Note: the PDK is modified. The flow below ran on IHP SG13G2 with a modified .lib file, in which the cells' delays, pin capacitances and power were randomly rescaled. The results are therefore not those of the original IHP SG13G2. The other PDK files (.lef, .gds, wire RC) are unchanged.

==> src/rtl/ctrl_unit_pkg.sv <==
// rtl/ctrl_unit_pkg.sv - ctrl_unit shared definitions: state encodings, opcodes, select constants
package ctrl_defs;

    // FSM state encodings
    localparam logic [4:0] S_IF       = 5'd0;
    localparam logic [4:0] S_ID       = 5'd1;
    localparam logic [4:0] S_EX_R     = 5'd2;
    localparam logic [4:0] S_WB_R     = 5'd3;
    localparam logic [4:0] S_EX_I     = 5'd4;
    localparam logic [4:0] S_WB_I     = 5'd5;
    localparam logic [4:0] S_EX_LUI   = 5'd6;
    localparam logic [4:0] S_MEM_ADDR = 5'd7;
    localparam logic [4:0] S_MEM_RD   = 5'd8;
    localparam logic [4:0] S_WB_LW    = 5'd9;
    localparam logic [4:0] S_MEM_WR   = 5'd10;
    localparam logic [4:0] S_EX_BR    = 5'd11;
    localparam logic [4:0] S_EX_J     = 5'd12;
    localparam logic [4:0] S_EX_JAL   = 5'd13;
    localparam logic [4:0] S_EX_JR    = 5'd14;

    // Opcodes (Inst[31:26])
    localparam logic [5:0] OP_RTYPE = 6'b000000;
    localparam logic [5:0] OP_J     = 6'b000010;
    localparam logic [5:0] OP_JAL   = 6'b000011;
    localparam logic [5:0] OP_BEQ   = 6'b000100;
    localparam logic [5:0] OP_BNE   = 6'b000101;
    localparam logic [5:0] OP_ADDI  = 6'b001000;
    localparam logic [5:0] OP_SLTI  = 6'b001010;
    localparam logic [5:0] OP_ANDI  = 6'b001100;
    localparam logic [5:0] OP_ORI   = 6'b001101;
    localparam logic [5:0] OP_XORI  = 6'b001110;
    localparam logic [5:0] OP_LUI   = 6'b001111;
    localparam logic [5:0] OP_LW    = 6'b100011;
    localparam logic [5:0] OP_SW    = 6'b101011;

    // R-type funct codes (Inst[5:0])
    localparam logic [5:0] FN_SLL = 6'b000000;
    localparam logic [5:0] FN_SRL = 6'b000010;
    localparam logic [5:0] FN_JR  = 6'b001000;
    localparam logic [5:0] FN_ADD = 6'b100000;
    localparam logic [5:0] FN_SUB = 6'b100010;
    localparam logic [5:0] FN_AND = 6'b100100;
    localparam logic [5:0] FN_OR  = 6'b100101;
    localparam logic [5:0] FN_XOR = 6'b100110;
    localparam logic [5:0] FN_NOR = 6'b100111;
    localparam logic [5:0] FN_SLT = 6'b101010;

    // ALU operation codes
    localparam logic [3:0] ALU_AND = 4'b0000;
    localparam logic [3:0] ALU_OR  = 4'b0001;
    localparam logic [3:0] ALU_ADD = 4'b0010;
    localparam logic [3:0] ALU_XOR = 4'b0011;
    localparam logic [3:0] ALU_NOR = 4'b0100;
    localparam logic [3:0] ALU_SRL = 4'b0101;
    localparam logic [3:0] ALU_SUB = 4'b0110;
    localparam logic [3:0] ALU_SLT = 4'b0111;
    localparam logic [3:0] ALU_SLL = 4'b1000;

    // Datapath mux selects
    localparam logic [1:0] REGDST_RT   = 2'b00;
    localparam logic [1:0] REGDST_RD   = 2'b01;
    localparam logic [1:0] REGDST_RA   = 2'b10;

    localparam logic [1:0] M2R_ALU     = 2'b00;
    localparam logic [1:0] M2R_MDR     = 2'b01;
    localparam logic [1:0] M2R_LUI     = 2'b10;
    localparam logic [1:0] M2R_PC      = 2'b11;

    localparam logic [1:0] SRCA_RS     = 2'b00;
    localparam logic [1:0] SRCA_PC     = 2'b01;

    localparam logic [1:0] SRCB_RT     = 2'b00;
    localparam logic [1:0] SRCB_FOUR   = 2'b01;
    localparam logic [1:0] SRCB_IMM    = 2'b10;
    localparam logic [1:0] SRCB_BR     = 2'b11;

    localparam logic [2:0] PCSRC_RES    = 3'b000;
    localparam logic [2:0] PCSRC_ALUOUT = 3'b001;
    localparam logic [2:0] PCSRC_JUMP   = 3'b010;
    localparam logic [2:0] PCSRC_JR     = 3'b011;
    localparam logic [2:0] PCSRC_HOLD   = 3'b100;

    // What the current state asks of the ALU decoder
    typedef enum logic [1:0] {
        ACLS_ADD   = 2'b00,
        ACLS_SUB   = 2'b01,
        ACLS_RTYPE = 2'b10,
        ACLS_ITYPE = 2'b11
    } alu_class_e;

    // Successor of ID; S_IF marks an undefined opcode.
    function automatic logic [4:0] id_next_state(input logic [5:0] opcode,
                                                 input logic [5:0] funct);
        logic [4:0] nxt;
        case (opcode)
            OP_RTYPE:                nxt = (funct == FN_JR) ? S_EX_JR : S_EX_R;
            OP_LW, OP_SW:            nxt = S_MEM_ADDR;
            OP_BEQ, OP_BNE:          nxt = S_EX_BR;
            OP_J:                    nxt = S_EX_J;
            OP_JAL:                  nxt = S_EX_JAL;
            OP_LUI:                  nxt = S_EX_LUI;
            OP_ADDI, OP_SLTI, OP_ANDI,
            OP_ORI, OP_XORI:         nxt = S_EX_I;
            default:                 nxt = S_IF;
        endcase
        return nxt;
    endfunction

endpackage

==> src/rtl/ctrl_unit_if.sv <==
// rtl/ctrl_unit_if.sv - ctrl_unit to data_path control bundle
// master: controller side (drives controls, receives instruction/flags/ready)
// slave:  datapath/memory side
interface ctrl_unit_if #(
    parameter int STATE_W = 5
);
    logic [31:0]        Inst_in;
    logic               zero;
    logic               overflow;
    logic               MIO_ready;
    logic               IorD;
    logic               IRWrite;
    logic [1:0]         RegDst;
    logic               RegWrite;
    logic [1:0]         MemtoReg;
    logic               data2Mem;
    logic [1:0]         ALUSrcA;
    logic [1:0]         ALUSrcB;
    logic [2:0]         PCSource;
    logic               PCWrite;
    logic               PCWriteCond;
    logic               Beq;
    logic               Signext;
    logic [3:0]         ALU_operation;
    logic               MemRead;
    logic               MemWrite;
    logic               illegal;
    logic [STATE_W-1:0] state;

    modport master (
        input  Inst_in, zero, overflow, MIO_ready,
        output IorD, IRWrite, RegDst, RegWrite, MemtoReg, data2Mem,
               ALUSrcA, ALUSrcB, PCSource, PCWrite, PCWriteCond, Beq,
               Signext, ALU_operation, MemRead, MemWrite, illegal, state
    );

    modport slave (
        output Inst_in, zero, overflow, MIO_ready,
        input  IorD, IRWrite, RegDst, RegWrite, MemtoReg, data2Mem,
               ALUSrcA, ALUSrcB, PCSource, PCWrite, PCWriteCond, Beq,
               Signext, ALU_operation, MemRead, MemWrite, illegal, state
    );
endinterface

==> src/rtl/ctrl_unit_alu_ctrl.sv <==
// rtl/ctrl_unit_alu_ctrl.sv - ALU operation decoder
// cls_i: state class, opcode_i/funct_i: instruction fields
// alu_op_o: ALU code, illegal_o: undefined funct/opcode, add_type_o: op can overflow
module alu_ctrl
    import ctrl_defs::*;
(
    input  alu_class_e  cls_i,
    input  logic [5:0]  opcode_i,
    input  logic [5:0]  funct_i,
    output logic [3:0]  alu_op_o,
    output logic        illegal_o,
    output logic        add_type_o
);

    always_comb begin
        alu_op_o   = ALU_ADD;
        illegal_o  = 1'b0;
        add_type_o = 1'b0;
        case (cls_i)
            ACLS_ADD: alu_op_o = ALU_ADD;
            ACLS_SUB: alu_op_o = ALU_SUB;
            ACLS_RTYPE: begin
                case (funct_i)
                    FN_ADD: begin alu_op_o = ALU_ADD; add_type_o = 1'b1; end
                    FN_SUB: begin alu_op_o = ALU_SUB; add_type_o = 1'b1; end
                    FN_AND: alu_op_o = ALU_AND;
                    FN_OR:  alu_op_o = ALU_OR;
                    FN_XOR: alu_op_o = ALU_XOR;
                    FN_NOR: alu_op_o = ALU_NOR;
                    FN_SLT: alu_op_o = ALU_SLT;
                    FN_SLL: alu_op_o = ALU_SLL;
                    FN_SRL: alu_op_o = ALU_SRL;
                    default: illegal_o = 1'b1;
                endcase
            end
            ACLS_ITYPE: begin
                case (opcode_i)
                    OP_ADDI: begin alu_op_o = ALU_ADD; add_type_o = 1'b1; end
                    OP_SLTI: alu_op_o = ALU_SLT;
                    OP_ANDI: alu_op_o = ALU_AND;
                    OP_ORI:  alu_op_o = ALU_OR;
                    OP_XORI: alu_op_o = ALU_XOR;
                    default: illegal_o = 1'b1;
                endcase
            end
            default: alu_op_o = ALU_ADD;
        endcase
    end

endmodule

==> src/rtl/ctrl_unit.sv <==
// rtl/ctrl_unit.sv - multicycle Moore controller for the MIPS multicycle datapath
// clk: rising-edge clock, reset: async active-high
// bus: ctrl_unit_if master (instruction/flags/ready in, all datapath controls out)
module ctrl_unit
    import ctrl_defs::*;
#(
    parameter int STATE_W = 5
) (
    input  logic        clk,
    input  logic        reset,
    ctrl_unit_if.master bus
);

    logic [4:0] state_q, state_d;
    logic       ovf_q, ovf_d;

    logic [5:0] opcode;
    logic [5:0] funct;
    assign opcode = bus.Inst_in[31:26];
    assign funct  = bus.Inst_in[5:0];

    // rt is only meaningful to the datapath (jr assumes $0); zero is folded in
    // by the datapath using PCWriteCond/Beq.
    logic unused_inputs;
    assign unused_inputs = ^{bus.Inst_in[25:6], bus.zero};

    alu_class_e alu_cls;
    logic [3:0] alu_op;
    logic       alu_illegal;
    logic       alu_add_type;

    alu_ctrl u_alu_ctrl (
        .cls_i      (alu_cls),
        .opcode_i   (opcode),
        .funct_i    (funct),
        .alu_op_o   (alu_op),
        .illegal_o  (alu_illegal),
        .add_type_o (alu_add_type)
    );

    logic       iord, irwrite, regwrite, pcwrite, pcwritecond, beq, signext;
    logic       memread, memwrite, illegal;
    logic [1:0] regdst, memtoreg, srca, srcb;
    logic [2:0] pcsource;
    logic [4:0] id_nxt;

    always_comb begin
        state_d     = state_q;
        ovf_d       = ovf_q;
        alu_cls     = ACLS_ADD;
        iord        = 1'b0;
        irwrite     = 1'b0;
        regwrite    = 1'b0;
        pcwrite     = 1'b0;
        pcwritecond = 1'b0;
        beq         = 1'b0;
        signext     = 1'b0;
        memread     = 1'b0;
        memwrite    = 1'b0;
        illegal     = 1'b0;
        regdst      = REGDST_RT;
        memtoreg    = M2R_ALU;
        srca        = SRCA_RS;
        srcb        = SRCB_RT;
        pcsource    = PCSRC_HOLD;
        id_nxt      = id_next_state(opcode, funct);

        case (state_q)
            S_IF: begin
                iord     = 1'b1;
                memread  = 1'b1;
                srca     = SRCA_PC;
                srcb     = SRCB_FOUR;
                pcsource = PCSRC_RES;
                // IR and PC+4 commit only on the cycle the fetch completes
                irwrite  = bus.MIO_ready;
                pcwrite  = bus.MIO_ready;
                ovf_d    = 1'b0;
                if (bus.MIO_ready) state_d = S_ID;
            end
            S_ID: begin
                // Precompute the branch target into ALU_Out
                srca    = SRCA_PC;
                srcb    = SRCB_BR;
                state_d = id_nxt;
                illegal = (id_nxt == S_IF);
            end
            S_EX_R: begin
                alu_cls = ACLS_RTYPE;
                if (alu_illegal) begin
                    illegal = 1'b1;
                    state_d = S_IF;
                end else begin
                    state_d = S_WB_R;
                    if (alu_add_type && bus.overflow) ovf_d = 1'b1;
                end
            end
            S_WB_R: begin
                regdst   = REGDST_RD;
                regwrite = !ovf_q;
                state_d  = S_IF;
            end
            S_EX_I: begin
                alu_cls = ACLS_ITYPE;
                srcb    = SRCB_IMM;
                signext = (opcode == OP_ADDI) || (opcode == OP_SLTI);
                if (alu_illegal) begin
                    illegal = 1'b1;
                    state_d = S_IF;
                end else begin
                    state_d = S_WB_I;
                    if (alu_add_type && bus.overflow) ovf_d = 1'b1;
                end
            end
            S_WB_I: begin
                regwrite = !ovf_q;
                state_d  = S_IF;
            end
            S_EX_LUI: begin
                memtoreg = M2R_LUI;
                regwrite = 1'b1;
                state_d  = S_IF;
            end
            S_MEM_ADDR: begin
                srcb    = SRCB_IMM;
                signext = 1'b1;
                state_d = (opcode == OP_SW) ? S_MEM_WR : S_MEM_RD;
            end
            S_MEM_RD: begin
                memread = 1'b1;
                if (bus.MIO_ready) state_d = S_WB_LW;
            end
            S_WB_LW: begin
                memtoreg = M2R_MDR;
                regwrite = 1'b1;
                state_d  = S_IF;
            end
            S_MEM_WR: begin
                memwrite = 1'b1;
                if (bus.MIO_ready) state_d = S_IF;
            end
            S_EX_BR: begin
                alu_cls     = ACLS_SUB;
                pcwritecond = 1'b1;
                pcsource    = PCSRC_ALUOUT;
                beq         = (opcode == OP_BEQ);
                state_d     = S_IF;
            end
            S_EX_J: begin
                pcwrite  = 1'b1;
                pcsource = PCSRC_JUMP;
                state_d  = S_IF;
            end
            S_EX_JAL: begin
                // PC already holds PC+4 from IF, so $31 gets the return address
                regdst   = REGDST_RA;
                memtoreg = M2R_PC;
                regwrite = 1'b1;
                pcwrite  = 1'b1;
                pcsource = PCSRC_JUMP;
                state_d  = S_IF;
            end
            S_EX_JR: begin
                // rs + $0 through the ALU; PCSource 011 takes the live result
                pcwrite  = 1'b1;
                pcsource = PCSRC_JR;
                state_d  = S_IF;
            end
            default: state_d = S_IF;
        endcase
    end

    always_ff @(posedge clk or posedge reset) begin
        if (reset) begin
            state_q <= S_IF;
            ovf_q   <= 1'b0;
        end else begin
            state_q <= state_d;
            ovf_q   <= ovf_d;
        end
    end

    assign bus.IorD          = iord;
    assign bus.IRWrite       = irwrite;
    assign bus.RegDst        = regdst;
    assign bus.RegWrite      = regwrite;
    assign bus.MemtoReg      = memtoreg;
    assign bus.data2Mem      = 1'b0;
    assign bus.ALUSrcA       = srca;
    assign bus.ALUSrcB       = srcb;
    assign bus.PCSource      = pcsource;
    assign bus.PCWrite       = pcwrite;
    assign bus.PCWriteCond   = pcwritecond;
    assign bus.Beq           = beq;
    assign bus.Signext       = signext;
    assign bus.ALU_operation = alu_op;
    assign bus.MemRead       = memread;
    assign bus.MemWrite      = memwrite;
    assign bus.illegal       = illegal;
    assign bus.state         = STATE_W'(state_q);

endmodule

==> src/flat_wrapper.sv <==
// flat-port wrapper written by rule: the top's interface ports become plain ports
module ctrl_unit_flat import ctrl_defs::*;
#(
    parameter int STATE_W = 5
)
  (clk, reset, bus_Inst_in, bus_zero, bus_overflow, bus_MIO_ready, bus_IorD, bus_IRWrite, bus_RegDst, bus_RegWrite, bus_MemtoReg, bus_data2Mem, bus_ALUSrcA, bus_ALUSrcB, bus_PCSource, bus_PCWrite, bus_PCWriteCond, bus_Beq, bus_Signext, bus_ALU_operation, bus_MemRead, bus_MemWrite, bus_illegal, bus_state);
  ctrl_unit_if #(.STATE_W(STATE_W)) bus_i ();
  input  logic clk;
  input  logic reset;
  input wire logic [$bits(bus_i.Inst_in)-1:0] bus_Inst_in;
  input wire logic [$bits(bus_i.zero)-1:0] bus_zero;
  input wire logic [$bits(bus_i.overflow)-1:0] bus_overflow;
  input wire logic [$bits(bus_i.MIO_ready)-1:0] bus_MIO_ready;
  output wire logic [$bits(bus_i.IorD)-1:0] bus_IorD;
  output wire logic [$bits(bus_i.IRWrite)-1:0] bus_IRWrite;
  output wire logic [$bits(bus_i.RegDst)-1:0] bus_RegDst;
  output wire logic [$bits(bus_i.RegWrite)-1:0] bus_RegWrite;
  output wire logic [$bits(bus_i.MemtoReg)-1:0] bus_MemtoReg;
  output wire logic [$bits(bus_i.data2Mem)-1:0] bus_data2Mem;
  output wire logic [$bits(bus_i.ALUSrcA)-1:0] bus_ALUSrcA;
  output wire logic [$bits(bus_i.ALUSrcB)-1:0] bus_ALUSrcB;
  output wire logic [$bits(bus_i.PCSource)-1:0] bus_PCSource;
  output wire logic [$bits(bus_i.PCWrite)-1:0] bus_PCWrite;
  output wire logic [$bits(bus_i.PCWriteCond)-1:0] bus_PCWriteCond;
  output wire logic [$bits(bus_i.Beq)-1:0] bus_Beq;
  output wire logic [$bits(bus_i.Signext)-1:0] bus_Signext;
  output wire logic [$bits(bus_i.ALU_operation)-1:0] bus_ALU_operation;
  output wire logic [$bits(bus_i.MemRead)-1:0] bus_MemRead;
  output wire logic [$bits(bus_i.MemWrite)-1:0] bus_MemWrite;
  output wire logic [$bits(bus_i.illegal)-1:0] bus_illegal;
  output wire logic [$bits(bus_i.state)-1:0] bus_state;
  assign bus_i.Inst_in = bus_Inst_in;
  assign bus_i.zero = bus_zero;
  assign bus_i.overflow = bus_overflow;
  assign bus_i.MIO_ready = bus_MIO_ready;
  assign bus_IorD = bus_i.IorD;
  assign bus_IRWrite = bus_i.IRWrite;
  assign bus_RegDst = bus_i.RegDst;
  assign bus_RegWrite = bus_i.RegWrite;
  assign bus_MemtoReg = bus_i.MemtoReg;
  assign bus_data2Mem = bus_i.data2Mem;
  assign bus_ALUSrcA = bus_i.ALUSrcA;
  assign bus_ALUSrcB = bus_i.ALUSrcB;
  assign bus_PCSource = bus_i.PCSource;
  assign bus_PCWrite = bus_i.PCWrite;
  assign bus_PCWriteCond = bus_i.PCWriteCond;
  assign bus_Beq = bus_i.Beq;
  assign bus_Signext = bus_i.Signext;
  assign bus_ALU_operation = bus_i.ALU_operation;
  assign bus_MemRead = bus_i.MemRead;
  assign bus_MemWrite = bus_i.MemWrite;
  assign bus_illegal = bus_i.illegal;
  assign bus_state = bus_i.state;
  ctrl_unit #(.STATE_W(STATE_W)) u_core (.clk(clk), .reset(reset), .bus(bus_i));
endmodule
==> config.mk <==
export PLATFORM = ihp-sg13g2
export DESIGN_NAME = ctrl_unit_flat
export DESIGN_NICKNAME = d
export VERILOG_FILES = /design/src/rtl/ctrl_unit_pkg.sv /design/src/rtl/ctrl_unit_if.sv /design/src/rtl/ctrl_unit_alu_ctrl.sv /design/src/rtl/ctrl_unit.sv /design/src/flat_wrapper.sv
export SDC_FILE = /design/constraint.sdc
export NUM_CORES = 1
export LEC_CHECK = 0
export BUFFER_PORTS_ARGS = -buffer_cell sg13g2_buf_2
export CAP_MARGIN = 20
export CORE_AREA = 18 18 81 84
export CTS_BUF_LIST = sg13g2_buf_2 sg13g2_buf_4 sg13g2_buf_8
export CTS_CLUSTER_SIZE = 7
export DETAILED_ROUTE_END_ITERATION = 16
export DIE_AREA = 0 0 99 102
export GPL_TIMING_DRIVEN = 0
export LIB_FILES = /design/modified/sg13g2_stdcell_typ_1p20V_25C.lib
export PLACE_DENSITY = 0.76
export SYNTH_ARGS = -nofsm -noshare
export SYNTH_HDL_FRONTEND = slang
export SYNTH_SLANG_ARGS = --single-unit
export TNS_END_PERCENT = 20
==> constraint.sdc <==
create_clock -name clk -period 1.35 [get_ports clk]
set_input_delay 0.3375 -clock clk [delete_from_list [all_inputs] [get_ports clk]]
set_output_delay 0.3375 -clock clk [all_outputs]
set_load 0.02 [all_outputs]
==> ihp-sg13g2_excerpts/config.mk <==
# From ihp-sg13g2/config.mk (excerpt)
# A value set with ?= is a default, which the design's own settings replace.
export DONT_USE_CELLS += \
sg13g2_lgcp_1 \
sg13g2_sighold \
sg13g2_slgcp_1 \
sg13g2_dfrbp_2
export IO_PLACER_V ?= Metal2
export IO_PLACER_H ?= Metal3
export MIN_ROUTING_LAYER    ?= Metal2
export MAX_ROUTING_LAYER    ?= Metal5
==> ihp-sg13g2_excerpts/tech.lef <==
# From ihp-sg13g2/lef/sg13g2_tech.lef (excerpt)
LAYER Metal1
  TYPE ROUTING ;
  DIRECTION HORIZONTAL ;
  PITCH 0.42 ;
  WIDTH 0.16 ;
END Metal1
LAYER Metal2
  TYPE ROUTING ;
  DIRECTION VERTICAL ;
  PITCH 0.48 ;
  WIDTH 0.20 ;
END Metal2
LAYER Metal3
  TYPE ROUTING ;
  DIRECTION HORIZONTAL ;
  PITCH 0.42 ;
  WIDTH 0.20 ;
END Metal3
LAYER Metal4
  TYPE ROUTING ;
  DIRECTION VERTICAL ;
  PITCH 0.48 ;
  WIDTH 0.20 ;
END Metal4
LAYER Metal5
  TYPE ROUTING ;
  DIRECTION HORIZONTAL ;
  PITCH 0.42 ;
  WIDTH 0.20 ;
END Metal5
# From ihp-sg13g2/lef/sg13g2_stdcell.lef (excerpt)
SITE CoreSite
  CLASS CORE ;
  SIZE 0.48 BY 3.78 ;
END CoreSite
==> ihp-sg13g2_excerpts/setRC.tcl <==
# From ihp-sg13g2/setRC.tcl (excerpt)
# kohm/um and pF/um, for estimates until the routed wires are extracted.
set_layer_rc -layer Metal2 -resistance 2.53519E-03 -capacitance 1.69121E-04
set_layer_rc -layer Metal3 -resistance 1.54329E-03 -capacitance 1.82832E-04
set_layer_rc -layer Metal4 -resistance 6.31424E-04 -capacitance 1.66454E-04
set_layer_rc -layer Metal5 -resistance 6.84051E-04 -capacitance 8.57431E-05
set_wire_rc -signal -resistance 2.07259E-03 -capacitance 1.73072E-04
set_wire_rc -clock -resistance 2.48603E-03 -capacitance 1.44812E-04
==> ihp-sg13g2_excerpts/modified/cells.lib <==
/* Modified .lib (not the original IHP SG13G2 values) */
/* An excerpt, not the whole library; the values are the modified ones that the flow read. It holds,
   for a selection of cell families, the type with the most instances after synthesis (run 1). It
   also covers part of the worst setup path after synthesis (run 1). Delay tables are given for some
   arcs of that path, cut to the rows and columns near its slews and loads. The other tables are
   samples, cut to their first index points. Other cells, attributes and tables are omitted. */
/* /design/modified/sg13g2_stdcell_typ_1p20V_25C.lib (modified) */
library (sg13g2_stdcell_typ_1p20V_25C) {
  delay_model : table_lookup;
  capacitive_load_unit (1,pf);
  leakage_power_unit : "1pW";
  time_unit : "1ns";
  voltage_unit : "1V";
  input_threshold_pct_fall : 50;
  input_threshold_pct_rise : 50;
  nom_voltage : 1.2;
  output_threshold_pct_fall : 50;
  output_threshold_pct_rise : 50;
  slew_lower_threshold_pct_fall : 20;
  slew_lower_threshold_pct_rise : 20;
  slew_upper_threshold_pct_fall : 80;
  slew_upper_threshold_pct_rise : 80;
  power_lut_template (POWER_7x7ds1) {
    variable_1 : input_transition_time;
    variable_2 : total_output_net_capacitance;
  }
  lu_table_template (TIMING_DELAY_7x7ds1) {
    variable_1 : input_net_transition;
    variable_2 : total_output_net_capacitance;
  }
  power_lut_template (passive_POWER_7x1ds1) {
    variable_1 : input_transition_time;
  }
  cell (sg13g2_a21oi_1) {
    area : 9.072;
    cell_leakage_power : 91.5816;
    pin (Y) {
      direction : "output";
      function : "!((A1*A2)+B1)";
      timing () {
        related_pin : "A1";
        timing_sense : negative_unate;
        timing_type : combinational;
        cell_rise (TIMING_DELAY_7x7ds1) {
          index_1 ("0.0186, 0.0966");
          index_2 ("0.001, 0.0234, 0.039");
          values ( \
            "0.059576, 0.226953, 0.341295", \
            "0.0922627, 0.268176, 0.383056" \
          );
        }
      }
    }
    pin (A1) {
      direction : "input";
      capacitance : 0.00319476;
      rise_capacitance : 0.00316508;
      fall_capacitance : 0.00322444;
    }
    pin (A2) {
      direction : "input";
      capacitance : 0.00323246;
      rise_capacitance : 0.00328157;
      fall_capacitance : 0.00318335;
    }
    pin (B1) {
      direction : "input";
      capacitance : 0.00305099;
      rise_capacitance : 0.00312573;
      fall_capacitance : 0.00297626;
    }
  }
  cell (sg13g2_and2_1) {
    area : 9.072;
    cell_leakage_power : 163.756;
    pin (X) {
      direction : "output";
      function : "(A*B)";
      timing () {
        related_pin : "B";
        timing_sense : positive_unate;
        timing_type : combinational;
        cell_rise (TIMING_DELAY_7x7ds1) {
          index_1 ("0.0186, 0.0966, 0.174, 0.3294");
          index_2 ("0.001, 0.0234, 0.039");
          values ( \
            "0.0651952, 0.12853, 0.168633", \
            "0.0936394, 0.157701, 0.197855", \
            "0.113031, 0.178195, 0.218402", \
            "0.141003, 0.208489, 0.248624" \
          );
        }
      }
    }
    pin (A) {
      direction : "input";
      capacitance : 0.00277139;
      rise_capacitance : 0.00277336;
      fall_capacitance : 0.00276941;
    }
    pin (B) {
      direction : "input";
      capacitance : 0.00276437;
      rise_capacitance : 0.00282256;
      fall_capacitance : 0.00270619;
    }
  }
  cell (sg13g2_buf_1) {
    area : 7.2576;
    cell_leakage_power : 129.071;
    pin (X) {
      direction : "output";
      function : "A";
    }
    pin (A) {
      direction : "input";
      capacitance : 0.0027387;
      rise_capacitance : 0.0027742;
      fall_capacitance : 0.0027032;
    }
  }
  cell (sg13g2_buf_8) {
    area : 23.5872;
    pin (X) {
      direction : "output";
      function : "A";
      timing () {
        related_pin : "A";
        timing_sense : positive_unate;
        timing_type : combinational;
        cell_fall (TIMING_DELAY_7x7ds1) {
          index_1 ("0.0186, 0.0966, 0.174");
          index_2 ("0.001, 0.1872");
          values ( \
            "0.09267, 0.189018", \
            "0.147291, 0.245418", \
            "0.183657, 0.284965" \
          );
        }
      }
    }
    pin (A) {
      direction : "input";
      capacitance : 0.0103646;
      rise_capacitance : 0.0105377;
      fall_capacitance : 0.0101915;
    }
  }
  cell (sg13g2_dfrbpq_1) {
    area : 48.9888;
    cell_leakage_power : 658.566;
    pin (Q) {
      direction : "output";
      function : "IQ";
      timing () {
        related_pin : "CLK";
        timing_sense : non_unate;
        timing_type : rising_edge;
        cell_fall (TIMING_DELAY_7x7ds1) {
          index_1 ("0.0186, 0.0966");
          index_2 ("0.001, 0.0234, 0.039");
          values ( \
            "0.182056, 0.246759, 0.287603", \
            "0.226435, 0.291287, 0.332292" \
          );
        }
      }
    }
    pin (CLK) {
      direction : "input";
      capacitance : 0.00249271;
      rise_capacitance : 0.00267242;
      fall_capacitance : 0.00228306;
      internal_power () {
        rise_power (passive_POWER_7x1ds1) {
          index_1 ("0.0186, 0.0966");
          values ( \
            "0.0142504, 0.013752" \
          );
        }
      }
    }
    pin (D) {
      direction : "input";
      capacitance : 0.00127766;
      rise_capacitance : 0.00126858;
      fall_capacitance : 0.00128675;
    }
    pin (RESET_B) {
      direction : "input";
      capacitance : 0.00457799;
      rise_capacitance : 0.00458693;
      fall_capacitance : 0.00457054;
    }
    ff (IQ,IQN) {
      clear : "RESET_B'";
      clocked_on : "CLK";
      next_state : "D";
    }
  }
  cell (sg13g2_inv_1) {
    area : 5.4432;
    cell_leakage_power : 56.7029;
    pin (Y) {
      direction : "output";
      function : "!(A)";
      timing () {
        related_pin : "A";
        timing_sense : negative_unate;
        timing_type : combinational;
        cell_rise (TIMING_DELAY_7x7ds1) {
          index_1 ("0.0186, 0.0966, 0.174");
          index_2 ("0.001, 0.0234");
          values ( \
            "0.024472, 0.101027", \
            "0.0474017, 0.151581", \
            "0.0588566, 0.191626" \
          );
        }
      }
    }
    pin (A) {
      direction : "input";
      capacitance : 0.00252336;
      rise_capacitance : 0.0025689;
      fall_capacitance : 0.00247782;
    }
  }
  cell (sg13g2_nand2_1) {
    area : 7.2576;
    cell_leakage_power : 103.182;
    pin (Y) {
      direction : "output";
      function : "!(A*B)";
      timing () {
        related_pin : "A";
        timing_sense : negative_unate;
        timing_type : combinational;
        cell_rise (TIMING_DELAY_7x7ds1) {
          index_1 ("0.0186, 0.0966, 0.174");
          index_2 ("0.001, 0.0234");
          values ( \
            "0.0204462, 0.0781743", \
            "0.039335, 0.116562", \
            "0.0487614, 0.146977" \
          );
        }
      }
    }
    pin (A) {
      direction : "input";
      capacitance : 0.00242418;
      rise_capacitance : 0.00245922;
      fall_capacitance : 0.00238914;
    }
    pin (B) {
      direction : "input";
      capacitance : 0.00250162;
      rise_capacitance : 0.00260067;
      fall_capacitance : 0.00240257;
    }
  }
  cell (sg13g2_nor2b_2) {
    area : 12.7008;
    pin (Y) {
      direction : "output";
      function : "!(A+!B_N)";
      timing () {
        related_pin : "B_N";
        timing_sense : positive_unate;
        timing_type : combinational;
        cell_rise (TIMING_DELAY_7x7ds1) {
          index_1 ("0.174, 0.3294, 0.6408");
          index_2 ("0.001, 0.0468");
          values ( \
            "0.13332, 0.261476", \
            "0.168162, 0.297821", \
            "0.216372, 0.350262" \
          );
        }
      }
    }
    pin (A) {
      direction : "input";
      capacitance : 0.00561493;
      rise_capacitance : 0.0057697;
      fall_capacitance : 0.00546018;
    }
    pin (B_N) {
      direction : "input";
      capacitance : 0.00265367;
      rise_capacitance : 0.00269777;
      fall_capacitance : 0.00260956;
    }
  }
  cell (sg13g2_nor3_1) {
    area : 9.072;
    cell_leakage_power : 97.9366;
    pin (Y) {
      direction : "output";
      function : "!(A+B+C)";
      internal_power () {
        related_pin : "C";
        rise_power (POWER_7x7ds1) {
          index_1 ("0.0186, 0.0966, 0.174");
          index_2 ("0.001, 0.0234, 0.039");
          values ( \
            "0.00467372, 0.00518783, 0.0051777", \
            "0.00446132, 0.00485029, 0.00487402", \
            "0.00464661, 0.00476255, 0.00478719" \
          );
        }
      }
    }
    pin (A) {
      direction : "input";
      capacitance : 0.00298087;
      rise_capacitance : 0.00294043;
      fall_capacitance : 0.0030213;
    }
    pin (B) {
      direction : "input";
      capacitance : 0.00299204;
      rise_capacitance : 0.00298252;
      fall_capacitance : 0.00300156;
    }
    pin (C) {
      direction : "input";
      capacitance : 0.00286977;
      rise_capacitance : 0.00294642;
      fall_capacitance : 0.00279313;
    }
  }
  cell (sg13g2_nor3_2) {
    area : 16.3296;
    pin (Y) {
      direction : "output";
      function : "!(A+B+C)";
      timing () {
        related_pin : "A";
        timing_sense : negative_unate;
        timing_type : combinational;
        cell_rise (TIMING_DELAY_7x7ds1) {
          index_1 ("0.0186, 0.0966");
          index_2 ("0.001, 0.0468, 0.078");
          values ( \
            "0.0656312, 0.258042, 0.387119", \
            "0.089197, 0.283759, 0.413303" \
          );
        }
      }
    }
    pin (A) {
      direction : "input";
      capacitance : 0.00570209;
      rise_capacitance : 0.00563697;
      fall_capacitance : 0.00576722;
    }
    pin (B) {
      direction : "input";
      capacitance : 0.00569428;
      rise_capacitance : 0.00569265;
      fall_capacitance : 0.00569591;
    }
    pin (C) {
      direction : "input";
      capacitance : 0.00551613;
      rise_capacitance : 0.00568572;
      fall_capacitance : 0.00534653;
    }
  }
  cell (sg13g2_o21ai_1) {
    area : 9.072;
    cell_leakage_power : 155.767;
    pin (Y) {
      direction : "output";
      function : "!((A1+A2)*B1)";
      timing () {
        related_pin : "A1";
        timing_sense : negative_unate;
        timing_type : combinational;
        cell_rise (TIMING_DELAY_7x7ds1) {
          index_1 ("0.0186, 0.0966");
          index_2 ("0.001, 0.0234");
          values ( \
            "0.0741941, 0.248226", \
            "0.105837, 0.284196" \
          );
        }
      }
      internal_power () {
        related_pin : "B1";
        rise_power (POWER_7x7ds1) {
          index_1 ("0.0186, 0.0966, 0.174");
          index_2 ("0.001, 0.0234, 0.039");
          values ( \
            "0.00210589, 0.0027445, 0.00273502", \
            "0.00191518, 0.002451, 0.00249946", \
            "0.00209956, 0.00227113, 0.00244068" \
          );
        }
      }
    }
    pin (A1) {
      direction : "input";
      capacitance : 0.00266352;
      rise_capacitance : 0.0027367;
      fall_capacitance : 0.00259035;
    }
    pin (A2) {
      direction : "input";
      capacitance : 0.00263907;
      rise_capacitance : 0.00278676;
      fall_capacitance : 0.00249139;
    }
    pin (B1) {
      direction : "input";
      capacitance : 0.00253561;
      rise_capacitance : 0.0026067;
      fall_capacitance : 0.00246452;
    }
  }
  cell (sg13g2_or2_1) {
    area : 9.072;
    cell_leakage_power : 135.576;
    pin (X) {
      direction : "output";
      function : "(A+B)";
      timing () {
        related_pin : "A";
        timing_sense : positive_unate;
        timing_type : combinational;
        cell_rise (TIMING_DELAY_7x7ds1) {
          index_1 ("0.0186, 0.0966, 0.174");
          index_2 ("0.001, 0.0234");
          values ( \
            "0.0518574, 0.112554", \
            "0.086048, 0.147226", \
            "0.108097, 0.170075" \
          );
        }
      }
    }
    pin (A) {
      direction : "input";
      capacitance : 0.00266625;
      rise_capacitance : 0.00265604;
      fall_capacitance : 0.00267645;
    }
    pin (B) {
      direction : "input";
      capacitance : 0.00248089;
      rise_capacitance : 0.00253688;
      fall_capacitance : 0.00242489;
    }
  }
  cell (sg13g2_tielo) {
    area : 7.2576;
    cell_leakage_power : 65.3682;
    pin (L_LO) {
      direction : "output";
      function : "0";
    }
  }
  cell (sg13g2_xor2_1) {
    area : 14.5152;
    cell_leakage_power : 157.094;
    pin (X) {
      direction : "output";
      function : "(A^B)";
      timing () {
        related_pin : "A";
        timing_sense : non_unate;
        timing_type : combinational;
        cell_rise (TIMING_DELAY_7x7ds1) {
          index_1 ("0.0186, 0.0966");
          index_2 ("0.001, 0.0234");
          values ( \
            "0.0540281, 0.175414", \
            "0.0803524, 0.205866" \
          );
        }
      }
    }
    pin (A) {
      direction : "input";
      capacitance : 0.00666451;
      rise_capacitance : 0.00674383;
      fall_capacitance : 0.00658518;
    }
    pin (B) {
      direction : "input";
      capacitance : 0.00595731;
      rise_capacitance : 0.00605145;
      fall_capacitance : 0.00586316;
    }
  }
}
# results with the modified .lib
* Cells and area after synthesis (run 1), for the excerpt's cell types *
instances and area
  cell type                      count  area (µm²)
  o21ai_1                        18     163.3
  nor3_1                         14     127.0
  nand2_1                        10     72.6
  inv_1                          9      49.0
  and2_1                         8      72.6
  a21oi_1                        7      63.5
  dfrbpq_1                       5      244.9
  buf_1                          4      29.0
  xor2_1                         3      43.5
  or2_1                          3      27.2
  buf_8                          2      47.2
  nor3_2                         1      16.3
  nor2b_2                        1      12.7
  tielo                          1      7.3
  types not in the excerpt (20)  62     653.1
  all cells                      148    1,629.3

* Slew, load and delay along the worst setup path after synthesis (run 1) *
Ideal clock, no wire load.

launch
  path kind = flip-flop to output port
  launch clock arrival = 0.0000 ns

arcs
  cell type  arc     edges       input slew (ns)  fanout  load capacitance (pF)  arc delay (ns)
  dfrbpq_1   CLK->Q  rise->fall  0.0000           3       0.0327                 0.2604
  buf_8      A->X    fall->fall  0.1254           10      0.0383                 0.1807
  nor3_2     A->Y    fall->rise  0.0492           4       0.0286                 0.1914
  nor2b_2    B_N->Y  rise->rise  0.2086           4       0.0319                 0.2278
  and2_1     B->X    rise->rise  0.1435           2       0.0227                 0.1680
  or2_1      A->X    rise->rise  0.0950           1       0.0200                 0.1372

end of the path
  data arrival time = 1.1654 ns
  required time = 1.0125 ns
  path slack = -0.1529 ns

# results with the modified .lib
==> flow_summary.yaml, run 1 <==
routing:
  viasPerCell: 5.92
  drc: 0
  finalWirelength_um: 5310
  drt_first_pass_iters: 4
  vias: 1332
  drt.antenna.violating_nets: 0
  first_iter_violations: 81
  wl_per_cell_um: 23.6
synth:
  synth-xor-area-share: 0.0267
  ys_ff_latch: 5
  muxShareOfSynthArea: 0
  synthTopCellsByArea: "dfrbpq_1 (15%), o21ai_1 (10%), nor3_1 (7.8%)"
  synth-compound-area-share: 0.203
  ys_dominant_reg_cell: "dfrbpq_1"
  syn_inst: 148
  yosysSeqAreaShare: 0.150
  synth_comb_area_leader: "simple AND/OR/NAND/NOR gates"
  avgSynthCellArea_um2: 11.0
  ys_types: 34
  syn_area_um2: 1630
  ys_warn_count: 1
  synth.top_cell.area_share: 0.150
  synth.largest_area_cell: "dfrbpq_1"
  synth_simple_gate_area_frac: 0.519
cells_and_area:
  ff_latch_area_um2: 252
  layout_commonest_cell: "buf_2"
  nets: 263
  final_cells: 225
  antenna_cells: 0
  mostFrequentLayoutCells: "buf_2 (40), buf_1 (23), o21ai_1 (18)"
  fin_util: 0.669
  drive_gt1_frac: 0.404
  multi_input_area_um2: 1290
  fill_cells: 234
  syn_to_final_growth_pct: 64.7
  final_area_um2: 2680
grt:
  grt_overflow: 0
  antenna_found_initial: 0
  grt_pass1_vias: 1314
  grt_pass1_wl_um: 8720
  grtUsageTotal: 0.0772
  grt_max_degree: 9
clock_tree:
  cts_tree: "built"
  cts_root_buffer: "buf_2"
  h-tree-depth: 1
  clk_pin_slew_ps: 60
  clock_path_buffers: 2
  clock_sink_count: 5
  cts-buffers-inserted: 3
  clock_latency_ps: 230
  holdBufCountCts: 0
timing:
  setup-violations-final: 24
  drv_fanout: 0
  slew_headroom: 0.901
  rsz0062_at_grt: "true"
  fin_crit_sh: 1.25
  finalMaxSlewViolations: 0
  max_freq_ghz: 0.595
  hold_viol_final: 0
  tightest_slew_ps: 247
  fin_skew_ps: 3.39
  setup_slack_ps: -331
  min_period_ps: 1680
placed_design:
  placed_area_um2: 2080
  place.port_buffers: 43
  place.gp.congestion: 0.569
  dp_hpwl_um: 3920
  dp.cells: 198
  pre_cts_ws_ps: -484
worst_hold_path:
  min-delay-start: "bus_overflow"
  worstHoldPathType: "in -> reg"
floorplan:
  ios: 68
  nWellTaps: 0
  start_util: 0.406
  row_count: 17
  die_y_um: 102
  fp.coreArea_um2: 4010
  die_w_um: 99
  die_area_um2: 10100
outcome:
  failed_checks: "negative setup slack"
  status: "complete, but fails checks"
setup_path:
  reg2reg_depth: 7
  path_class: "reg -> out"
  r2r-end: "u_core.ovf_q$_DFFE_PP0P_"
  arrival_ps: 1340
  cp_data_required_time_ps: 1010
  setup.worst_path.end: "bus_PCWrite"
  startpoint: "u_core.bus.state[1]$_DFFE_PP0P_"
  cp-start-kind: "register"
  reg2reg_setup_slack_ps: 40
  endpoint_kind: "output port"
  crit_fanout: 8
  r2r-start: "u_core.bus.state[3]$_DFFE_PP0P_"
power_and_ir_drop:
  power_frac_clock: 0.050
  p_seq_frac: 0.211
  sw_frac_of_total: 0.402
  totalPowerFinal_mw: 1.74
  internal_power_mw: 1.04
  p_sw_mw: 0.701
  p_comb_frac: 0.740
  peakVddDrop_mv: 4.40
  p_leak_nw: 117
  p_per_area_nw_per_um2: 650
run:
  drv_cap: 0
-- critical path, stage by stage (launching register included) --
cell      delay [ps]
dfrbpq_2         250
buf_8            130
buf_16           120
nor3_2           120
nor2b_2          160
and2_2           130
or2_1             90
buf_8            120
-- repair_timing --
action / in CTS / in global routing
pin swaps: 14 / 7
resized for setup: 42 / 9
setup buffers: 26 / 6
cloned: 0 / 0
hold endpoints to repair: 0 / 0
endpoints found under the setup margin: 27 / 26
-- logic make-up after synthesis --
family | Yosys count
AND/OR/NAND/NOR | 88
AO/OA/AOI/OAI | 33
buffers and inverters | 18
flip-flops | 5
XOR/XNOR | 3
other | 1
-- per-stage QoR --
| step | hold slack [ps] | setup TNS (ps) |
|---|---|---|
| global route | 347 | -7650 |
| global placement | 372 | -798 |
| detailed placement | 378 | -4290 |
| floorplan | 360 | -139 |
| finish | 358 | -5270 |
| CTS | 356 | -5140 |
-- power by group through the flow --
stage | Clock, mW | Combinational, mW | Sequential, mW
floorplan | 0 | 0.585 | 0.387
global placement | 0 | 0.892 | 0.367
detailed placement | 0 | 0.922 | 0.369
CTS | 0.0852 | 1.23 | 0.367
global route | 0.0989 | 1.39 | 0.371
finish | 0.0864 | 1.29 | 0.368
-- flip-flops by register name, indices dropped and copies added, names as in the netlist --
| register | cells |
|---|---|
| u_core.bus.state | 4 |
| u_core.ovf_q | 1 |
-- how the worst min path moves through the flow --
stage | endpoint | slack [ps] | cells past startpoint
2_1_floorplan | u_core.ovf_q$_DFFE_PP0P_ | 360 | 2
3_5_place_dp | u_core.ovf_q$_DFFE_PP0P_ | 380 | 2
4_1_cts | u_core.ovf_q$_DFFE_PP0P_ | 360 | 3
5_1_grt | u_core.ovf_q$_DFFE_PP0P_ | 350 | 3
3_3_place_gp | u_core.ovf_q$_DFFE_PP0P_ | 370 | 2
6_report | u_core.ovf_q$_DFFE_PP0P_ | 360 | 3
-- layout make-up --
cell class | count | area share
tie cells | 3 | 0.00811
inverters | 9 | 0.0196
repair buffers | 71 | 0.333
clock inverters | 1 | 0.00203
flip-flops and latches | 5 | 0.0940
clock buffers | 3 | 0.0101
multi-input cells | 124 | 0.482
plain buffers | 9 | 0.0514
-- routing by layer --
metal | GRT usage | vias up | wire length [µm]
Metal4 | 0.00611 | 0 | 384
Metal3 | 0.0992 | 64 | 2090
Metal1 | - | 667 | -
Metal5 | 0 | - | 0
Metal2 | 0.216 | 601 | 2830
-- cells in the mapped netlist (all sizes together), types with 2 or more instances --
| cell type | instances |
|---|---|
| buf | 9 |
| xor2 | 3 |
| or2 | 3 |
| nand2 | 11 |
| a22oi | 2 |
| and2 | 8 |
| nand3 | 7 |
| and3 | 4 |
| dfrbpq | 5 |
| nor3 | 15 |
| nor2 | 13 |
| nand2b | 8 |
| nor2b | 8 |
| nor4 | 7 |
| o21ai | 18 |
| a21o | 3 |
| a21oi | 9 |
| inv | 9 |
No activity file was read; power rests on OpenSTA's default activity.
==> run 2, diff against run 1 <==
--- a/config.mk
+++ b/config.mk
@@ -5,6 +5,7 @@
 export SDC_FILE = /design/constraint.sdc
 export NUM_CORES = 1
 export LEC_CHECK = 0
+export ABC_AREA = 1
 export BUFFER_PORTS_ARGS = -buffer_cell sg13g2_buf_2
 export CAP_MARGIN = 20
 export CORE_AREA = 18 18 81 84
@@ -12,9 +13,10 @@
 export CTS_CLUSTER_SIZE = 7
 export DETAILED_ROUTE_END_ITERATION = 16
 export DIE_AREA = 0 0 99 102
+export GPL_ROUTABILITY_DRIVEN = 0
 export GPL_TIMING_DRIVEN = 0
 export LIB_FILES = /design/modified/sg13g2_stdcell_typ_1p20V_25C.lib
-export PLACE_DENSITY = 0.76
+export PLACE_DENSITY = 0.74
 export SYNTH_ARGS = -nofsm -noshare
 export SYNTH_HDL_FRONTEND = slang
 export SYNTH_SLANG_ARGS = --single-unit
# results with the modified .lib
==> flow_summary.yaml, run 2 <==
floorplan:
  die_w_um: 99
  ios: 68
  start_util: 0.391
  die_y_um: 102
  fp.coreArea_um2: 4010
  row_count: 17
  nWellTaps: 0
  die_area_um2: 10100
grt:
  grt_pass1_vias: 1169
  grtUsageTotal: 0.0578
  antenna_found_initial: 0
  grt_pass1_wl_um: 6780
  grt_overflow: 0
  grt_max_degree: 8
cells_and_area:
  antenna_cells: 0
  largest_register_ffs: 4
  layout_commonest_cell: "buf_2"
  syn_to_final_growth_pct: 47.1
  nets: 277
  final_cells: 239
  mostFrequentLayoutCells: "buf_2 (43), nand2_1 (31), inv_1 (25)"
  drive_gt1_frac: 0.360
  fill_cells: 256
power_and_ir_drop:
  peakVddDrop_mv: 6.22
  p_per_area_nw_per_um2: 651
  sw_frac_of_total: 0.440
  p_sw_mw: 0.661
  power_frac_clock: 0.054
  p_comb_frac: 0.686
  totalPowerFinal_mw: 1.50
  p_seq_frac: 0.260
  internal_power_mw: 0.841
  p_leak_nw: 135
routing:
  drt_first_pass_iters: 4
  drc: 0
  finalWirelength_um: 4420
  drt.antenna.violating_nets: 0
  first_iter_violations: 69
  viasPerCell: 5.18
  wl_per_cell_um: 18.5
  vias: 1237
timing:
  fin_skew_ps: 0.393
  setup-violations-final: 18
  max_freq_ghz: 0.629
  finalMaxSlewViolations: 0
  hold_viol_final: 0
  tightest_slew_ps: 221
  min_period_ps: 1590
  slew_headroom: 0.912
  whs_ps: 363
  setup_slack_ps: -239
  fin_crit_sh: 1.18
  rsz0062_at_grt: "true"
  drv_fanout: 0
setup_path:
  critical_path.cell_chain: "inv_4 -> nor2_2 -> nand3_1 -> nor2_2 -> nand2_2 -> and2_1 -> o21ai_1 -> buf_2"
  reg2reg_setup_slack_ps: 130
  arrival_ps: 1250
  cp_top_family: "simple AND/OR/NAND/NOR gates"
  cp-start-kind: "register"
  cpPeakStageDelay_ps: 260
  slowest_stage: "dfrbpq_2"
  cp_data_required_time_ps: 1010
  critPathMostFrequentCell: "nor2_2"
  path_class: "reg -> out"
  crit_fanout: 4
  endpoint_kind: "output port"
  crit_buf_inv: 2
synth:
  synth_common_cells: "nand2_1 (35), inv_1 (27), nor2_1 (24)"
  synth.largest_area_cell: "nand2_1"
  synth_most_common_cell: "nand2_1"
  synth_simple_gate_area_frac: 0.640
  yosysSeqAreaShare: 0.156
  syn_inst: 171
  ys_dominant_reg_cell: "dfrbpq_1"
  avgSynthCellArea_um2: 9.18
  synthTopCellsByArea: "nand2_1 (16%), dfrbpq_1 (16%), nand3_1 (12%)"
  ys_types: 21
  synth-xor-area-share: 0
  muxShareOfSynthArea: 0
  ys_ff_latch: 5
  synth.top_cell.area_share: 0.162
  synth_comb_area_leader: "simple AND/OR/NAND/NOR gates"
  synth-compound-area-share: 0.0520
  syn_area_um2: 1570
  ys_warn_count: 1
placed_design:
  dp_hpwl_um: 3450
  pre_cts_ws_ps: -211
  place.port_buffers: 43
  dp.cells: 217
clock_tree:
  h-tree-depth: 1
  cts_root_buffer: "buf_2"
  clock_path_buffers: 2
  holdBufCountCts: 0
  clk_pin_slew_ps: 50
  cts_tree: "built"
  cts-buffers-inserted: 3
  clock_latency_ps: 220
  clock_sink_count: 5
outcome:
  failed_checks: "negative setup slack"
  status: "complete, but fails checks"
worst_hold_path:
  worstHoldPathType: "in -> reg"
run:
  drv_cap: 0
[run 2: area by class of cell]
type / count / area [µm²] / share of cell area
multi-input combinational: 127 / 1140 / 0.493
buffer: 4 / 29.0 / 0.0126
clock buffer: 3 / 27.2 / 0.0118
sequential: 5 / 252 / 0.109
timing repair buffer: 62 / 621 / 0.269
tie: 3 / 21.8 / 0.00943
clock inverter: 1 / 5.44 / 0.00236
inverter: 34 / 214 / 0.0928
[run 2: power by group through the flow]
| stage | Clock [mW] | Combinational [mW] | Sequential, mW |
|---|---|---|---|
| after floorplan | 0 | 0.504 | 0.402 |
| after global placement | 0 | 0.821 | 0.387 |
| after detailed placement | 0 | 0.839 | 0.377 |
| after CTS | 0.0814 | 0.929 | 0.381 |
| after global routing | 0.0899 | 1.13 | 0.394 |
| final | 0.0807 | 1.03 | 0.391 |
[run 2: metal layers]
metal | global-route usage | wire length (µm) | vias up
Metal3 | 0.0840 | 1780 | 48
Metal1 | - | - | 667
Metal2 | 0.154 | 2480 | 522
Metal5 | 0 | 0 | -
Metal4 | 0.000470 | 166 | 0
[run 2: worst reg2reg max path, stage by stage, from the launching register on]
cell      delay, ps
dfrbpq_2        260
inv_4            50
nor2_2           50
nand3_1         170
inv_2           120
buf_1           140
nand4_1          90
nand2_1          60
nand2_2          50
nand2_2          30
nand2_2          40
inv_2            30
[run 2: final timing paths]
path                       cells past startpoint                       startpoint                               to
min in group asynchronous                      2                            reset  u_core.bus.state[3]$_DFFE_PP0P_
min                                            5                     bus_overflow         u_core.ovf_q$_DFFE_PP0P_
max in group asynchronous                      2                            reset         u_core.ovf_q$_DFFE_PP0P_
max reg2reg                                   11  u_core.bus.state[2]$_DFFE_PP0P_         u_core.ovf_q$_DFFE_PP0P_
max                                            8  u_core.bus.state[2]$_DFFE_PP0P_                      bus_illegal
min reg2reg                                    4         u_core.ovf_q$_DFFE_PP0P_         u_core.ovf_q$_DFFE_PP0P_
[run 2: logic make-up after synthesis]
| logic type | count (synthesis) |
|---|---|
| AND/OR/NAND/NOR | 118 |
| buffers and inverters | 38 |
| AO/OA/AOI/OAI | 9 |
| flip-flops | 5 |
| other | 1 |
[run 2: through the flow]
step	util	cell area, µm²	TNS, ps
6_report	0.576	2310	-2380
5_1_grt	0.576	2310	-4440
4_1_cts	0.551	2210	-3660
3_5_place_dp	0.496	1990	-827
3_3_place_gp	0.494	1980	-630
2_1_floorplan	-	1590	0
[run 2: repair_timing]
item,in CTS,in global routing
gates resized for setup,18,13
setup buffers,12,7
endpoints found under the hold margin,0,0
pin swaps,13,9
setup endpoints to repair,23,25
==> run 3, diff against run 2 <==
--- a/config.mk
+++ b/config.mk
@@ -17,6 +17,7 @@
 export GPL_TIMING_DRIVEN = 0
 export LIB_FILES = /design/modified/sg13g2_stdcell_typ_1p20V_25C.lib
 export PLACE_DENSITY = 0.74
+export SETUP_SLACK_MARGIN = 0.2
 export SYNTH_ARGS = -nofsm -noshare
 export SYNTH_HDL_FRONTEND = slang
 export SYNTH_SLANG_ARGS = --single-unit
# results with the modified .lib
==> flow_summary.yaml, run 3 (synthesis gave the netlist of run 2 again) <==
outcome:
  status: "complete, but fails checks"
  failed_checks: "negative setup slack"
setup_path:
  endpoint_kind: "output port"
  cp-start-kind: "register"
  crit_buf_inv: 2
  critPathMostFrequentCell: "nor2_2"
  cp_top_family: "simple AND/OR/NAND/NOR gates"
  cpPeakStageDelay_ps: 260
  crit_fanout: 4
  arrival_ps: 1360
  cp_data_required_time_ps: 1010
  critical_path.cell_chain: "buf_8 -> nor2_2 -> nand3_1 -> nor2_2 -> nand2_2 -> and2_1 -> o21ai_1 -> buf_2"
  slowest_stage: "dfrbpq_2"
  path_class: "reg -> out"
timing:
  finalMaxSlewViolations: 0
  hold_viol_final: 0
  slew_headroom: 0.916
  fin_skew_ps: 5.60
  tightest_slew_ps: 210
  min_period_ps: 1700
  rsz0062_at_grt: "true"
  setup-violations-final: 23
  max_freq_ghz: 0.588
  setup_slack_ps: -350
  drv_fanout: 0
  fin_crit_sh: 1.26
clock_tree:
  cts_root_buffer: "buf_2"
  cts_tree: "built"
  clock_path_buffers: 2
  clk_pin_slew_ps: 60
  cts-buffers-inserted: 3
  h-tree-depth: 1
  clock_sink_count: 5
  holdBufCountCts: 0
  clock_latency_ps: 220
grt:
  grt_max_degree: 8
  grtUsageTotal: 0.0578
  grt_pass1_vias: 1189
  grt_pass1_wl_um: 6700
  grt_overflow: 0
  antenna_found_initial: 0
run:
  drv_cap: 0
placed_design:
  dp_hpwl_um: 3490
  dp.cells: 217
  place.port_buffers: 43
  pre_cts_ws_ps: -227
  placed_area_um2: 2010
worst_hold_path:
  worstHoldPathType: "in -> reg"
floorplan:
  die_y_um: 102
  start_util: 0.391
  ios: 68
  die_area_um2: 10100
  fp.coreArea_um2: 4010
  row_count: 17
  die_w_um: 99
  nWellTaps: 0
cells_and_area:
  final_area_um2: 2360
  drive_gt1_frac: 0.382
  mostFrequentLayoutCells: "buf_2 (45), nand2_1 (28), inv_1 (25)"
  nets: 279
  multi_input_area_um2: 1150
  final_cells: 241
  fill_cells: 263
  fin_util: 0.588
  syn_to_final_growth_pct: 50.2
  layout_commonest_cell: "buf_2"
  ff_latch_area_um2: 252
  antenna_cells: 0
  largest_register_ffs: 4
routing:
  drc: 0
  viasPerCell: 5.16
  finalWirelength_um: 4450
  drt.antenna.violating_nets: 0
  drt_first_pass_iters: 4
  wl_metal3_um: 1830
  metal4_length_um: 195
  wl_metal2_um: 2420
  wl_per_cell_um: 18.5
  vias: 1244
  first_iter_violations: 86
power_and_ir_drop:
  sw_frac_of_total: 0.436
  p_per_area_nw_per_um2: 667
  p_comb_frac: 0.695
  internal_power_mw: 0.886
  power_frac_clock: 0.052
  p_seq_frac: 0.253
  p_leak_nw: 131
  p_sw_mw: 0.686
  peakVddDrop_mv: 9.28
==> run 3: cell types whose count changed in the layout (fill, tap and decap cells not counted) <==
cell and change:
nand2_1 -3, buf_8 +1, nand2_2 +3, inv_2 -1
buf_2 +2, buf_1 -1, inv_4 +1
==> run 3: power by group through the flow <==
| stage | combinational [mW] | clock [mW] | sequential (mW) |
|---|---|---|---|
| after floorplan | 0.515 | 0 | 0.414 |
| after global placement | 0.835 | 0 | 0.398 |
| after detailed placement | 0.853 | 0 | 0.389 |
| after CTS | 0.941 | 0.0832 | 0.386 |
| after global routing | 1.19 | 0.0924 | 0.402 |
| final | 1.09 | 0.0825 | 0.397 |
==> run 3: repair_timing <==
item | 4_1_cts | 5_1_grt
pin swaps | 10 | 8
setup buffers | 12 | 8
setup endpoints to repair | 28 | 29
resized for setup | 9 | 21
==> run 3: layout make-up <==
class | instances | area share
timing repair buffer | 64 | 0.278
buffer | 4 | 0.0123
tie | 3 | 0.00924
sequential | 5 | 0.107
multi-input combinational | 127 | 0.487
clock inverter | 1 | 0.00231
inverter | 34 | 0.0924
clock buffer | 3 | 0.0115
==> run 3: routing by layer <==
layer,vias to the layer above,part of all wire,GRT usage
Metal5,-,0,0
Metal4,0,0.044,0
Metal3,41,0.41,0.0896
Metal2,534,0.54,0.147
Metal1,669,-,-
==> run 3: path summary, 6_finish.rpt <==
kind | startpoint | end | slack, ps | cells past startpoint
max | u_core.bus.state[3]$_DFFE_PP0P_ | bus_illegal | -350 | 8
min | bus_overflow | u_core.ovf_q$_DFFE_PP0P_ | 360 | 5
max reg2reg | u_core.bus.state[3]$_DFFE_PP0P_ | u_core.ovf_q$_DFFE_PP0P_ | -190 | 13
min reg2reg | u_core.ovf_q$_DFFE_PP0P_ | u_core.ovf_q$_DFFE_PP0P_ | 400 | 4
max in group asynchronous | reset | u_core.ovf_q$_DFFE_PP0P_ | 830 | 2
min in group asynchronous | reset | u_core.bus.state[3]$_DFFE_PP0P_ | 480 | 2
==> run 3: worst reg2reg max path: stages (launching register included) <==
cell,delay [ps]
dfrbpq_2,260
buf_8,130
nor2_2,60
nand3_1,170
inv_2,120
buf_1,140
buf_1,110
buf_2,120
nand4_1,90
nand2_1,60
nand2_2,40
nand2_2,30
nand2_2,40
inv_2,30
==> run 3: through the flow <==
| stage | TNS [ps] | hold slack (ps) | total power, mW |
|---|---|---|---|
| 5_1_grt | -7350 | 364 | 1.68 |
| 3_3_place_gp | -599 | 377 | 1.23 |
| 3_5_place_dp | -930 | 386 | 1.24 |
| 4_1_cts | -3500 | 363 | 1.41 |
| 6_report | -4950 | 361 | 1.57 |
| 2_1_floorplan | 0 | 358 | 0.929 |
